===== src/rtl/mux_nto1_rr_if.sv =====
// Channel, handshake and output bus of the N-to-1 registered selector.
// The master side drives requests, data, select and out_ready; the slave side is the mux.
interface mux_nto1_rr_if #(
  parameter int unsigned WIDTH = 32,
  parameter int unsigned SELW  = 4
);
  localparam int unsigned N = 1 << SELW;

  logic                 mode;
  logic [SELW-1:0]      sel;
  logic [N-1:0]         req;
  logic [N*WIDTH-1:0]   d;
  logic [N-1:0]         grant;
  logic                 out_valid;
  logic                 out_ready;
  logic [WIDTH-1:0]     y;
  logic [SELW-1:0]      y_idx;

  modport master (
    output mode, sel, req, d, out_ready,
    input  grant, out_valid, y, y_idx
  );

  modport slave (
    input  mode, sel, req, d, out_ready,
    output grant, out_valid, y, y_idx
  );
endinterface


===== src/rtl/mux_nto1_rr.sv =====
// N-to-1 selector with registered output, valid/ready handshake, direct or round-robin selection.
// Optional MUX_LOCK_EN adds a lock input that holds round-robin priority on the granted channel.
module mux_nto1_rr #(
  parameter int unsigned WIDTH = 32,
  parameter int unsigned SELW  = 4
) (
  input logic          clk,
  input logic          reset,
`ifdef MUX_LOCK_EN
  input logic          lock,
`endif
  mux_nto1_rr_if.slave bus
);
  localparam int unsigned N = 1 << SELW;

  logic [WIDTH-1:0] r_y;
  logic [SELW-1:0]  r_y_idx;
  logic             r_out_valid;
  logic [SELW-1:0]  r_ptr;

  logic [WIDTH-1:0] w_ch [N];
  logic             w_load_ok;
  logic             w_rr_found;
  logic [SELW-1:0]  w_rr_idx;
  logic [SELW-1:0]  w_scan;
  logic [SELW-1:0]  w_cand;
  logic             w_cand_req;
  logic             w_capture;
  logic [N-1:0]     w_grant;
  logic [SELW-1:0]  w_ptr_next;
  logic             w_hold_ptr;

  always_comb begin
    for (int i = 0; i < int'(N); i++) begin
      w_ch[i] = bus.d[i*WIDTH +: WIDTH];
    end
  end

  assign w_load_ok = !r_out_valid || bus.out_ready;

  // Scan from the far end back toward ptr so the closest requester after ptr wins.
  always_comb begin
    w_rr_found = 1'b0;
    w_rr_idx   = '0;
    w_scan     = '0;
    for (int k = int'(N) - 1; k >= 0; k--) begin
      w_scan = r_ptr + SELW'(k);
      if (bus.req[w_scan]) begin
        w_rr_found = 1'b1;
        w_rr_idx   = w_scan;
      end
    end
  end

  always_comb begin
    w_cand     = bus.sel;
    w_cand_req = bus.req[bus.sel];
    if (bus.mode) begin
      w_cand     = w_rr_idx;
      w_cand_req = w_rr_found;
    end
  end

  assign w_capture = !reset && w_load_ok && w_cand_req;
  assign w_grant   = w_capture ? (N'(1) << w_cand) : '0;

`ifdef MUX_LOCK_EN
  assign w_hold_ptr = lock;
`else
  assign w_hold_ptr = 1'b0;
`endif

  always_comb begin
    w_ptr_next = r_ptr;
    if (w_capture && bus.mode) begin
      w_ptr_next = w_hold_ptr ? w_cand : w_cand + SELW'(1);
    end
  end

  always_ff @(posedge clk) begin
    if (reset) begin
      r_y         <= '0;
      r_y_idx     <= '0;
      r_out_valid <= 1'b0;
      r_ptr       <= '0;
    end else begin
      r_ptr <= w_ptr_next;
      if (w_capture) begin
        r_y         <= w_ch[w_cand];
        r_y_idx     <= w_cand;
        r_out_valid <= 1'b1;
      end else if (r_out_valid && bus.out_ready) begin
        r_out_valid <= 1'b0;
      end
    end
  end

  assign bus.grant     = w_grant;
  assign bus.out_valid = r_out_valid;
  assign bus.y         = r_y;
  assign bus.y_idx     = r_y_idx;

  a_grant_onehot: assert property (@(posedge clk) $onehot0(w_grant));
  a_grant_gated:  assert property (@(posedge clk) !w_load_ok |-> (w_grant == '0));
  a_hold_stable:  assert property (@(posedge clk) disable iff (reset)
                                   (r_out_valid && !bus.out_ready) |=> $stable(r_y));

endmodule

===== src/flat_wrapper.sv =====
// flat-port wrapper written by rule: the top's interface ports become plain ports
module mux_nto1_rr_flat 
#(
  parameter int unsigned WIDTH = 32,
  parameter int unsigned SELW  = 4
)
  (clk, reset, bus_mode, bus_sel, bus_req, bus_d, bus_out_ready, bus_grant, bus_out_valid, bus_y, bus_y_idx);
  mux_nto1_rr_if #(.WIDTH(WIDTH), .SELW(SELW)) bus_i ();
  input logic clk;
  input logic reset;
  input wire logic [$bits(bus_i.mode)-1:0] bus_mode;
  input wire logic [$bits(bus_i.sel)-1:0] bus_sel;
  input wire logic [$bits(bus_i.req)-1:0] bus_req;
  input wire logic [$bits(bus_i.d)-1:0] bus_d;
  input wire logic [$bits(bus_i.out_ready)-1:0] bus_out_ready;
  output wire logic [$bits(bus_i.grant)-1:0] bus_grant;
  output wire logic [$bits(bus_i.out_valid)-1:0] bus_out_valid;
  output wire logic [$bits(bus_i.y)-1:0] bus_y;
  output wire logic [$bits(bus_i.y_idx)-1:0] bus_y_idx;
  assign bus_i.mode = bus_mode;
  assign bus_i.sel = bus_sel;
  assign bus_i.req = bus_req;
  assign bus_i.d = bus_d;
  assign bus_i.out_ready = bus_out_ready;
  assign bus_grant = bus_i.grant;
  assign bus_out_valid = bus_i.out_valid;
  assign bus_y = bus_i.y;
  assign bus_y_idx = bus_i.y_idx;
  mux_nto1_rr #(.WIDTH(WIDTH), .SELW(SELW)) u_core (.clk(clk), .reset(reset), .bus(bus_i));
endmodule

===== config.mk =====
export PLATFORM = asap7
export DESIGN_NAME = mux_nto1_rr_flat
export DESIGN_NICKNAME = d
export VERILOG_FILES = /design/src/rtl/mux_nto1_rr_if.sv /design/src/rtl/mux_nto1_rr.sv /design/src/flat_wrapper.sv
export SDC_FILE = /design/constraint.sdc
export NUM_CORES = 1
export LEC_CHECK = 0
export ABC_CLOCK_PERIOD_IN_PS = 720
export BUFFER_PORTS_ARGS = -buffer_cell BUFx2_ASAP7_75t_R
export CAP_MARGIN = 20
export CORE_MARGIN = 2
export CORE_UTILIZATION = 48
export CORNER = TC
export DETAILED_ROUTE_END_ITERATION = 10
export HOLD_SLACK_MARGIN = 2.0
export PLACE_DENSITY = 0.84
export SYNTH_ARGS = -nofsm -noshare
export SYNTH_HDL_FRONTEND = slang
export SYNTH_SLANG_ARGS = --single-unit

===== constraint.sdc =====
# times in ps, capacitances in fF
create_clock -name clk -period 720 [get_ports clk]
set_input_delay 36 -clock clk [delete_from_list [all_inputs] [get_ports clk]]
set_output_delay 36 -clock clk [all_outputs]
set_load 0.5 [all_outputs]

==> impl_results.md, run 1 <==
* Routed via count at 17782
* Number of CTS-inserted buffers at 5
* Final Instance Area at 178 um2
* Cells on Worst Hold Path at 4
* Pwr/cell area at 4970 nW/um2
* Yosys top cell by area: AO21x1
* Worst VDD drop at between 2 and 3 mV
* M4 GRT Util at 15.4%
* Rows at 62
* Congestion Overflow GR at 0
* Grt M2 use at 36.9%
* Io pins at 589
* Max_cap viols at 0
* Remaining antenna violation count at 0
* Final-layout fill cell count at 1630
* FF-to-FF End: u_core.bus.y[16]$_SDFFE_PP0P_
* F_max at 1410 MHz
* H-tree depth at 2
* Port buffer count at between 500 and 600
* Power share of the clock group at 6.6%
* GPL Wtd Cong at 0.705
* Sum Neg Setup Slack at 0 ps
* Commonest cells after routing, fill and taps aside: 591 x BUFx2, 264 x AO21x1, 152 x AND3x1
* Router iterations before antenna repair at 5
* Setup CP Type: flop to flop
* Placed cell count at between 1500 and 2000
* Synth Register Bits at 41
* RR Startpoint: u_core.r_ptr[0]$_SDFFE_PP0P_
* Netlist cell types at 39
* Outcome: finished, final reports clean
* Layout area overhead at 29.4%
* Worst skew pair latency at 62 ps
* GRT M3 Usage at 31.1%
* Wirelength per Cell at roughly 3.8 um
* Synth area leaders: AO21x1 17%, AO221x1 13%, AND3x1 9.7%
* Crit path launch type: flop
* Final Skew at 4.48 ps
* Sequential area share after synthesis at 8.70%
* PnR Total Power at 0.000884 W
* Clock transition at path regs at around 32 ps
* Sink Count at 41
* DRC errors left at 0
* Asr flop ratio synth at 0%
* Final hold vios at 0
* Final setup violation count at 0
* Die H at 20.9 um
* Crit path arrival time at 764 ps
* Tmin final at 710 ps
* Non-filler cells, final at ~1900
* Root Driver: BUFx4
* Number of antenna diodes at 0
* Main synth FF type: DFFHQNx1
* Clock Tree Buf Depth at 2
* Initial Util at between 40% and 50%
* First-pass GRT wire length at 9850 um
* Post-synth top area share at 16.9%
* RSZ-0062 raised after global routing: false
* Max transition margin at 34.1%
* Via density per instance at 9.30
* Commonest non-fill, non-tap cell in the layout: BUFx2
* CP max FO at 108
* Area post-placement at 176 um2
* P_int at 0.000473 W
* DIE AREA at 438 um2
* Gate power share at 83.1%
* GRT Overall Usage at a little under a fifth
* Vias in the first global route at 14836
* Final Slew Violations at 0
* Hpwl dp at 5880 um
* Tcrit/Tclk final at 98.7%
* Layout cell share with drive strength beyond 1 at 50.8%
* LEAKAGE at 147 nW
* R2R Setup Slk at 10 ps
* CTS tree: done
* Flop pwr share at 10.3%
* CP endpoint kind: flop
* Maximum number of pins on one net before global-route repair at ~110
* Main combinational cell family by area after synthesis: compound AO/OA/AOI/OAI gates
* Die Wd at 20.9 um
* Post-Route WL at roughly 7300 um
* HP Start: reset
* R2R cell count at 17
* Worst Hold Class: input port to flop
* Switching Power at 0.000411 W
* Core ar. at ~280 um2
* Slew @ Worst Pin at 211 ps
* Mean Syn Cell Area at 0.105 um2
* Simple-gate portion of the synthesized area at between 20% and 30%
* XOR/XNOR Fraction of Synth Area at 1.63%
* Sw frac at 46.4%
* Nets at 2324
* Detailed Route Iter0 Violations at approximately 740
* WP data required at 773 ps
* Syn nets at 1841
* Post-Synthesis Cells at between 1000 and 1500
* Grt peak-use layer: M2
* Hold Path End: u_core.r_ptr[1]$_SDFFE_PP0P_
* Synth Warn # at 1
* Synthesized area at 137 um2
* Compound-gate portion of the synthesized area at 57.7%
* Adder-Cell Fraction of Synth Area at 0%
==> worst max-delay path, cell delays in order, from the launching register on <==
cell      delay (ps)
DFFHQNx2          82
BUFx3             39
OA21x2            35
AO21x2            39
OR3x1             40
AND3x2            28
OR4x1             41
OAI21x1           10
OR5x1             28
AO31x2            22
AO32x2            29
BUFx8             39
AND4x1            43
BUFx10            35
AO221x1           62
AO21x1            23
AO32x1            30
OA21x2            24
==> power by group through the flow <==
stage | sequential (W) | clock [W] | combinational [W]
after floorplan | 0.0000935 | 0 | 0.000589
after global placement | 0.0000946 | 0 | 0.000707
after detailed placement | 0.0000946 | 0 | 0.000713
after CTS | 0.0000915 | 0.0000571 | 0.000716
after global routing | 0.0000920 | 0.0000591 | 0.000752
final | 0.0000914 | 0.0000580 | 0.000735
==> logic make-up after synthesis <==
family,Yosys count
buf+inv,209
simple gates,334
flops,41
compound gates,707
xor+xnor,14
==> routing by layer <==
layer | up-vias | routed length [um]
M2 | 8638 | 1950
M6 | 2 | 10
M7 | - | 0
M1 | 6085 | -
M4 | 456 | 1870
M3 | 2591 | 2790
M5 | 10 | 712
==> through the flow <==
| stage | worst slack [ps] | hold slack, ps | utilization [%] |
|---|---|---|---|
| after floorplan | 131 | 30.7 | - |
| after global routing | 0.316 | 12.0 | 63.0 |
| final | 9.68 | 12.2 | 63.0 |
| after CTS | 1.53 | 2.24 | 62.8 |
| after detailed placement | 32.4 | 53.3 | 62.3 |
| after global placement | 40.2 | 53.2 | 62.3 |
==> how the worst max path moves through the flow <==
stage | startpoint | cells after the start | slack, ps | end
6_report | u_core.r_ptr[0]$_SDFFE_PP0P_ | 17 | 10 | u_core.bus.y[16]$_SDFFE_PP0P_
5_1_grt | u_core.r_ptr[0]$_SDFFE_PP0P_ | 17 | 0.3 | u_core.bus.y[16]$_SDFFE_PP0P_
4_1_cts | u_core.r_ptr[1]$_SDFFE_PP0P_ | 14 | 2 | bus_grant[10]
3_5_place_dp | u_core.r_ptr[1]$_SDFFE_PP0P_ | 16 | 32 | u_core.bus.y[16]$_SDFFE_PP0P_
3_3_place_gp | u_core.r_ptr[1]$_SDFFE_PP0P_ | 16 | 40 | u_core.bus.y[16]$_SDFFE_PP0P_
2_1_floorplan | u_core.r_ptr[1]$_SDFFE_PP0P_ | 16 | 131 | u_core.bus.y[1]$_SDFFE_PP0P_
==> cell usage after synthesis, types with 6 or more instances <==
cell        n
AO32x1     34
OA211x2    85
AND2x2     42
OR4x1       6
NAND2x1    43
DFFHQNx1   41
OR3x1      51
OA21x2    101
XNOR2x2    13
AO221x1   121
AO21x1    265
OAI21x1    12
AND3x1    153
BUFx3      15
INVx1      60
AO22x1     46
AOI21x1    12
NOR2x1     19
BUFx2     126
AOI211x1   11
OR2x2      10
BUFx6f      6
==> layout make-up <==
class	instances	area [um2]	area share [%]
multi-input combinational	1055	111	62.7
timing repair buffer	624	46.8	26.3
sequential	41	12.0	6.75
tap	124	3.62	2.03
inverter	61	2.71	1.53
clock buffer	6	0.948	0.533
clock inverter	2	0.175	0.0984
==> sequential cells by signal, indices dropped and copies added (netlist names) <==
| signal | flops |
|---|---|
| u_core.r_ptr | 4 |
| u_core.bus.out_valid | 1 |
| u_core.bus.y | 32 |
| u_core.bus.y_idx | 4 |
==> timing repair <==
action | CTS | global route
pin swaps | 0 | 1
setup buffers | 0 | 2
hold buffers | 2 | 1
gates resized for setup | 1 | 18
endpoints found under the hold margin | 1 | 1
setup endpoints to repair | 4 | 21
(Power assumes the default switching activity.)
==> run 2, diff against run 1 <==
--- a/config.mk
+++ b/config.mk
@@ -9,11 +9,11 @@
 export BUFFER_PORTS_ARGS = -buffer_cell BUFx2_ASAP7_75t_R
 export CAP_MARGIN = 20
 export CORE_MARGIN = 2
-export CORE_UTILIZATION = 48
+export CORE_UTILIZATION = 45
 export CORNER = TC
 export DETAILED_ROUTE_END_ITERATION = 10
 export HOLD_SLACK_MARGIN = 2.0
-export PLACE_DENSITY = 0.84
+export PLACE_DENSITY = 0.8
 export SYNTH_ARGS = -nofsm -noshare
 export SYNTH_HDL_FRONTEND = slang
 export SYNTH_SLANG_ARGS = --single-unit
==> impl_results.md, run 2 (synthesis gave the netlist of run 1 again) <==
* Congestion Overflow GR at 0
* Commonest cells after routing, fill and taps aside: 591 x BUFx2, 263 x AO21x1, 152 x AND3x1
* GPL Wtd Cong at 0.697
* Die H at between 20 and 25 um
* CP max FO at 22
* Vias in the first global route at 15003
* FF-to-FF End: u_core.bus.y[26]$_SDFFE_PP0P_
* DIE AREA at about 460 um2
* Post-Route WL at 7540 um
* GRT Overall Usage at 18.0%
* First-pass GRT wire length at 9970 um
* Crit path launch type: flop
* Pwr/cell area at 5030 nW/um2
* Crit-path slowest cell: DFFHQNx2
* Initial Util at roughly 46%
* Outcome: finished, final reports clean
* Root Driver: BUFx4
* Gate power share at 82.3%
* Worst VDD drop at 1.68 mV
* Final Skew at 3.29 ps
* Clock Tree Buf Depth at 2
* Remaining antenna violation count at 0
* Slowest stage delay, CP at slightly below 80 ps
* Sw frac at a little under half
* LEAKAGE at approximately 150 nW
* CTS tree: done
* Port buffer count at around 590
* Final hold vios at 0
* Worst Hold Class: input port to flop
* Setup CP Type: flop to output port
* Tcrit/Tclk final at 98.3%
* RSZ-0062 raised after global routing: false
* Maximum number of pins on one net before global-route repair at 106
* Die Wd at 21.5 um
* Wirelength per Cell at approximately 3.9 um
* Max transition margin at 30.3%
* WP data required at 684 ps
* CP Cell Sequence: BUFx6f, BUFx6f, NAND2x2, XNOR2x2, OR3x1, OA21x2, OA221x2, AO221x1, AO31x2, AO21x1, AO32x2, OA211x2, BUFx3, AND3x1, BUFx2
* Detailed Route Iter0 Violations at 724
* Final-layout fill cell count at around 1700
* Final setup violation count at 0
* CP endpoint kind: output port
* Flop pwr share at between 10% and 20%
* Sink Count at 41
* Clock transition at path regs at 27 ps
* Number of antenna diodes at 0
* Power share of the clock group at 7.5%
* Max reg flops at 32
* R2R Setup Slk at 26 ps
* Final Slew Violations at 0
* Nets at 2337
* P_int at 0.000496 W
* Via density per instance at 9.38
* Io pins at 589
* Layout area overhead at 31.2%
* Routed via count at 18108
* Slew @ Worst Pin at 223 ps
* R2R cell count at 17
* Hpwl dp at 5980 um
* Core ar. at 300 um2
* DRC errors left at 0
* H-tree depth at 2
* Commonest non-fill, non-tap cell in the layout: BUFx2
* RR Startpoint: u_core.r_ptr[1]$_SDFFE_PP0P_
* Router iterations before antenna repair at 4
* Switching Power at 0.000411 W
* Tmin final at 708 ps
* Sum Neg Setup Slack at 0 ps
* Hold Path End: u_core.bus.out_valid$_SDFFE_PP0P_
* Number of CTS-inserted buffers at 5
* Worst Setup SP: u_core.r_ptr[1]$_SDFFE_PP0P_
* Layout cell share with drive strength beyond 1 at between 50% and 60%
* F_max at 1410 MHz
* Cell mode on critical path: BUFx6f
* Cells on Worst Hold Path at 3
* Crit path arrival time at 672 ps
* HP Start: bus_out_ready
* Max_cap viols at 0
* Final Util at 60.0%
* Rows at 64
* Worst skew pair latency at 60 ps
run 2: cell count changes in the layout (fill, tap and decap cells not counted), sizes merged:
| cell | previous run | this run |
|---|---|---|
| BUF | 630 | 644 |
| INV | 63 | 61 |
| XNOR2 | 13 | 14 |
run 2: how the worst max path moves through the flow:
stage                                          to  cells past startpoint
floorplan            u_core.bus.y[1]$_SDFFE_PP0P_                     16
detailed placement  u_core.bus.y[26]$_SDFFE_PP0P_                     15
CTS                                  bus_grant[1]                     15
finish                               bus_grant[8]                     15
global placement    u_core.bus.y[28]$_SDFFE_PP0P_                     15
global route                         bus_grant[8]                     15
run 2: cell type report:
cell class / count / area (um2) / share of cell area, %
multi-input cells: 1056 / 112 / 62.0
repair buffers: 636 / 48.6 / 27.0
well taps: 128 / 3.73 / 2.07
clock buffers: 8 / 1.46 / 0.809
flip-flops and latches: 41 / 12.0 / 6.65
inverters: 61 / 2.74 / 1.52
run 2: worst max-delay path, delay by kind of cell, from the launching register on:
| family | cells | cell delay [ps] |
|---|---|---|
| AOI/OAI and AO/OA | 7 | 257 |
| xor gates and xnor gates | 1 | 51 |
| buffers and inverters | 4 | 120 |
| DFF | 1 | 79 |
| and+or+nand+nor | 3 | 85 |
run 2: power groups by stage:
stage	clock (W)	sequential [W]	combinational, W
finish	0.0000685	0.0000923	0.000746
global route	0.0000696	0.0000928	0.000764
CTS	0.0000680	0.0000922	0.000714
detailed placement	0	0.0000953	0.000711
global placement	0	0.0000952	0.000706
floorplan	0	0.0000935	0.000589
run 2: routing by layer:
metal | track usage, % | vias to the layer above | wire length (um)
M1 | - | 6111 | -
M2 | 35.1 | 8815 | 2030
M3 | 30.2 | 2670 | 2920
M4 | 14.4 | 496 | 1800
M5 | 9.80 | 16 | 788
M6 | 0 | 0 | 6
M7 | 0 | - | 0
run 2: timing repair:
action	in CTS	in global routing
cloned	0	5
hold buffers	2	0
setup buffers	0	14
endpoints found under the hold margin	1	0
gates resized for setup	3	24
setup endpoints to repair	13	48
pin swaps	0	7
run 2: stage by stage:
stage | power (W) | cells | hold WS (ps) | cell area, um2 | setup WS (ps)
detailed placement | 0.000806 | 1901 | 53.9 | 176 | 1.66
global placement | 0.000801 | 1901 | 52.5 | 176 | 14.9
finish | 0.000907 | 1930 | 4.94 | 180 | 12.4
CTS | 0.000874 | 1911 | 3.43 | 177 | 4.98
global route | 0.000927 | 1930 | 2.54 | 180 | 1.03
floorplan | 0.000682 | 1305 | 30.7 | 137 | 131
==> run 3, diff against run 2 <==
--- a/config.mk
+++ b/config.mk
@@ -6,7 +6,7 @@
 export NUM_CORES = 1
 export LEC_CHECK = 0
 export ABC_CLOCK_PERIOD_IN_PS = 720
-export BUFFER_PORTS_ARGS = -buffer_cell BUFx2_ASAP7_75t_R
+export BUFFER_PORTS_ARGS = -buffer_cell BUFx4_ASAP7_75t_R
 export CAP_MARGIN = 20
 export CORE_MARGIN = 2
 export CORE_UTILIZATION = 45
==> impl_results.md, run 3 (synthesis gave the netlist of run 1 again) <==
* Setup CP Type: flop to output port
* Tcrit/Tclk final at a little over nine tenths
* Final Slew Violations at 0
* Max layer used: M7
* Max transition margin at approximately a third
* GPL Wtd Cong at 0.690
* DRT M2 WL at approximately 2200 um
* Register area at 12.0 um2
* PnR Total Power at 0.000904 W
* CP max FO at 28
* Commonest non-fill, non-tap cell in the layout: BUFx4
* Worst VDD drop at 2.61 mV
* Outcome: finished, final reports clean
* Io pins at 589
* GRT Overall Usage at about a fifth
* Post-Route WL at between 7000 and 8000 um
* Final setup violation count at 0
* Commonest cells after routing, fill and taps aside: 594 x BUFx4, 264 x AO21x1, 153 x AND3x1
* WL M3 at 2910 um
* Vias in the first global route at 14943
* DIE AREA at 461 um2
* Max_cap viols at 0
* F_max at around 1400 MHz
* Slowest stage delay, CP at 70 ps
* Crit-path slowest cell: OA211x2
* WP data required at 684 ps
* Die Wd at 21.5 um
* Tmin final at roughly 700 ps
* Final Util at 64.8%
* Root Driver: BUFx4
* Area post-placement at 193 um2
* Slew @ Worst Pin at 211 ps
* Worst Hold Class: input port to flop
* Final Instance Area at a little under 200 um2
* Maximum number of pins on one net before global-route repair at ~110
* Final-layout fill cell count at 1734
* M4 WL at around 1800 um
* Die H at ~21 um
* CTS tree: done
* Max reg flops at 32
* Number of CTS-inserted buffers at 5
* First-pass GRT wire length at 10300 um
* Crit path launch type: flop
* LEAKAGE at between 150 and 200 nW
* Final Skew at 3.66 ps
* H-tree depth at 2
* Pwr/cell area at 4650 nW/um2
* Crit path buf inv count at 4
* Port buffer count at 588
* Final hold vios at 0
* Sum Neg Setup Slack at 0 ps
* Final WS setup at 14.1 ps
* CP endpoint kind: output port
* Worst skew pair latency at slightly above 60 ps
* Congestion Overflow GR at 0
* Rows at 64
* Initial Util at roughly 46%
* Wirelength per Cell at 4.01 um
* Router iterations before antenna repair at 5
* Layout area overhead at 41.6%
* Sink Count at a little over 40
* Pre-CTS WS at 27.6 ps
* Multi-input gate area at about 110 um2
* RSZ-0062 raised after global routing: false
* Nets at 2321
* Clock Tree Buf Depth at 2
* Hpwl dp at about 6200 um
* Clock transition at path regs at 31 ps
* Number of antenna diodes at 0
* Routed via count at between 15000 and 20000
* CP Cell Sequence: INVx1, OA211x2, OR3x1, AO21x2, NAND2x2, AOI211x1, OR5x1, AO31x2, AO32x2, BUFx4f, AOI22x1, BUFx5, AND3x1, BUFx4
* Layout cell share with drive strength beyond 1 at 50.5%
* Crit path arrival time at 670 ps
* Remaining antenna violation count at 0
* Via density per instance at 9.33
* DRC errors left at 0
* Core ar. at between 300 and 400 um2
* Detailed Route Iter0 Violations at 679
* Delay-heaviest family, CP: compound AO/OA/AOI/OAI gates
[run 3: cell types whose count changed in the layout (fill, tap and decap cells not counted), sizes merged]
cell and change:
BUF -18, INV +2, CKINVDC +1, XNOR2 -1
[run 3: power by group]
group | switching (W) | leakage (nW) | internal (W)
logic | 0.000372 | 167 | 0.000393
clock network | 0.0000317 | 1.08 | 0.0000161
registers | 0.00000460 | 9.21 | 0.0000871
[run 3: final cells by class]
| cell class | instances | share of cell area (%) |
|---|---|---|
| clock buffers | 5 | 0.262 |
| repair buffers | 621 | 32.7 |
| well taps | 128 | 1.92 |
| flip-flops and latches | 41 | 6.15 |
| inverters | 61 | 1.39 |
| clock inverters | 3 | 0.300 |
| multi-input cells | 1055 | 57.3 |
[run 3: worst min-delay path, cell delays in order]
cell,delay [ps]
BUFx4,19
INVx1,9
AO32x1,24
[run 3: layer usage]
metal,global-route usage [%],vias up
M7,0.147,-
M6,0.0536,2
M5,11.0,14
M4,14.2,450
M3,30.7,2367
M2,37.3,8942
M1,-,6079
[run 3: metrics by stage]
stage / hold slack (ps) / cells
final: 9.05 / 1914
after global routing: 6.68 / 1914
after CTS: 6.95 / 1913
after detailed placement: 56.8 / 1903
after global placement: 57.0 / 1903
after floorplan: 30.7 / 1305
[run 3: repair_timing]
action | CTS | global route
setup buffers | 0 | 1
resized for setup | 3 | 9
hold buffers | 2 | 0
endpoints found under the setup margin | 10 | 12
hold endpoints to repair | 1 | 0
[run 3: worst paths after layout]
path                                                         from                                 to  slack (ps)  depth (start not counted)
worst max-delay path                 u_core.r_ptr[0]$_SDFFE_PP0P_                       bus_grant[5]          14                         14
worst min-delay path                                bus_out_ready  u_core.bus.out_valid$_SDFFE_PP0P_           9                          3
worst max register to register       u_core.r_ptr[0]$_SDFFE_PP0P_      u_core.bus.y[24]$_SDFFE_PP0P_          23                         14
worst min register to register  u_core.bus.out_valid$_SDFFE_PP0P_  u_core.bus.out_valid$_SDFFE_PP0P_          71                          2
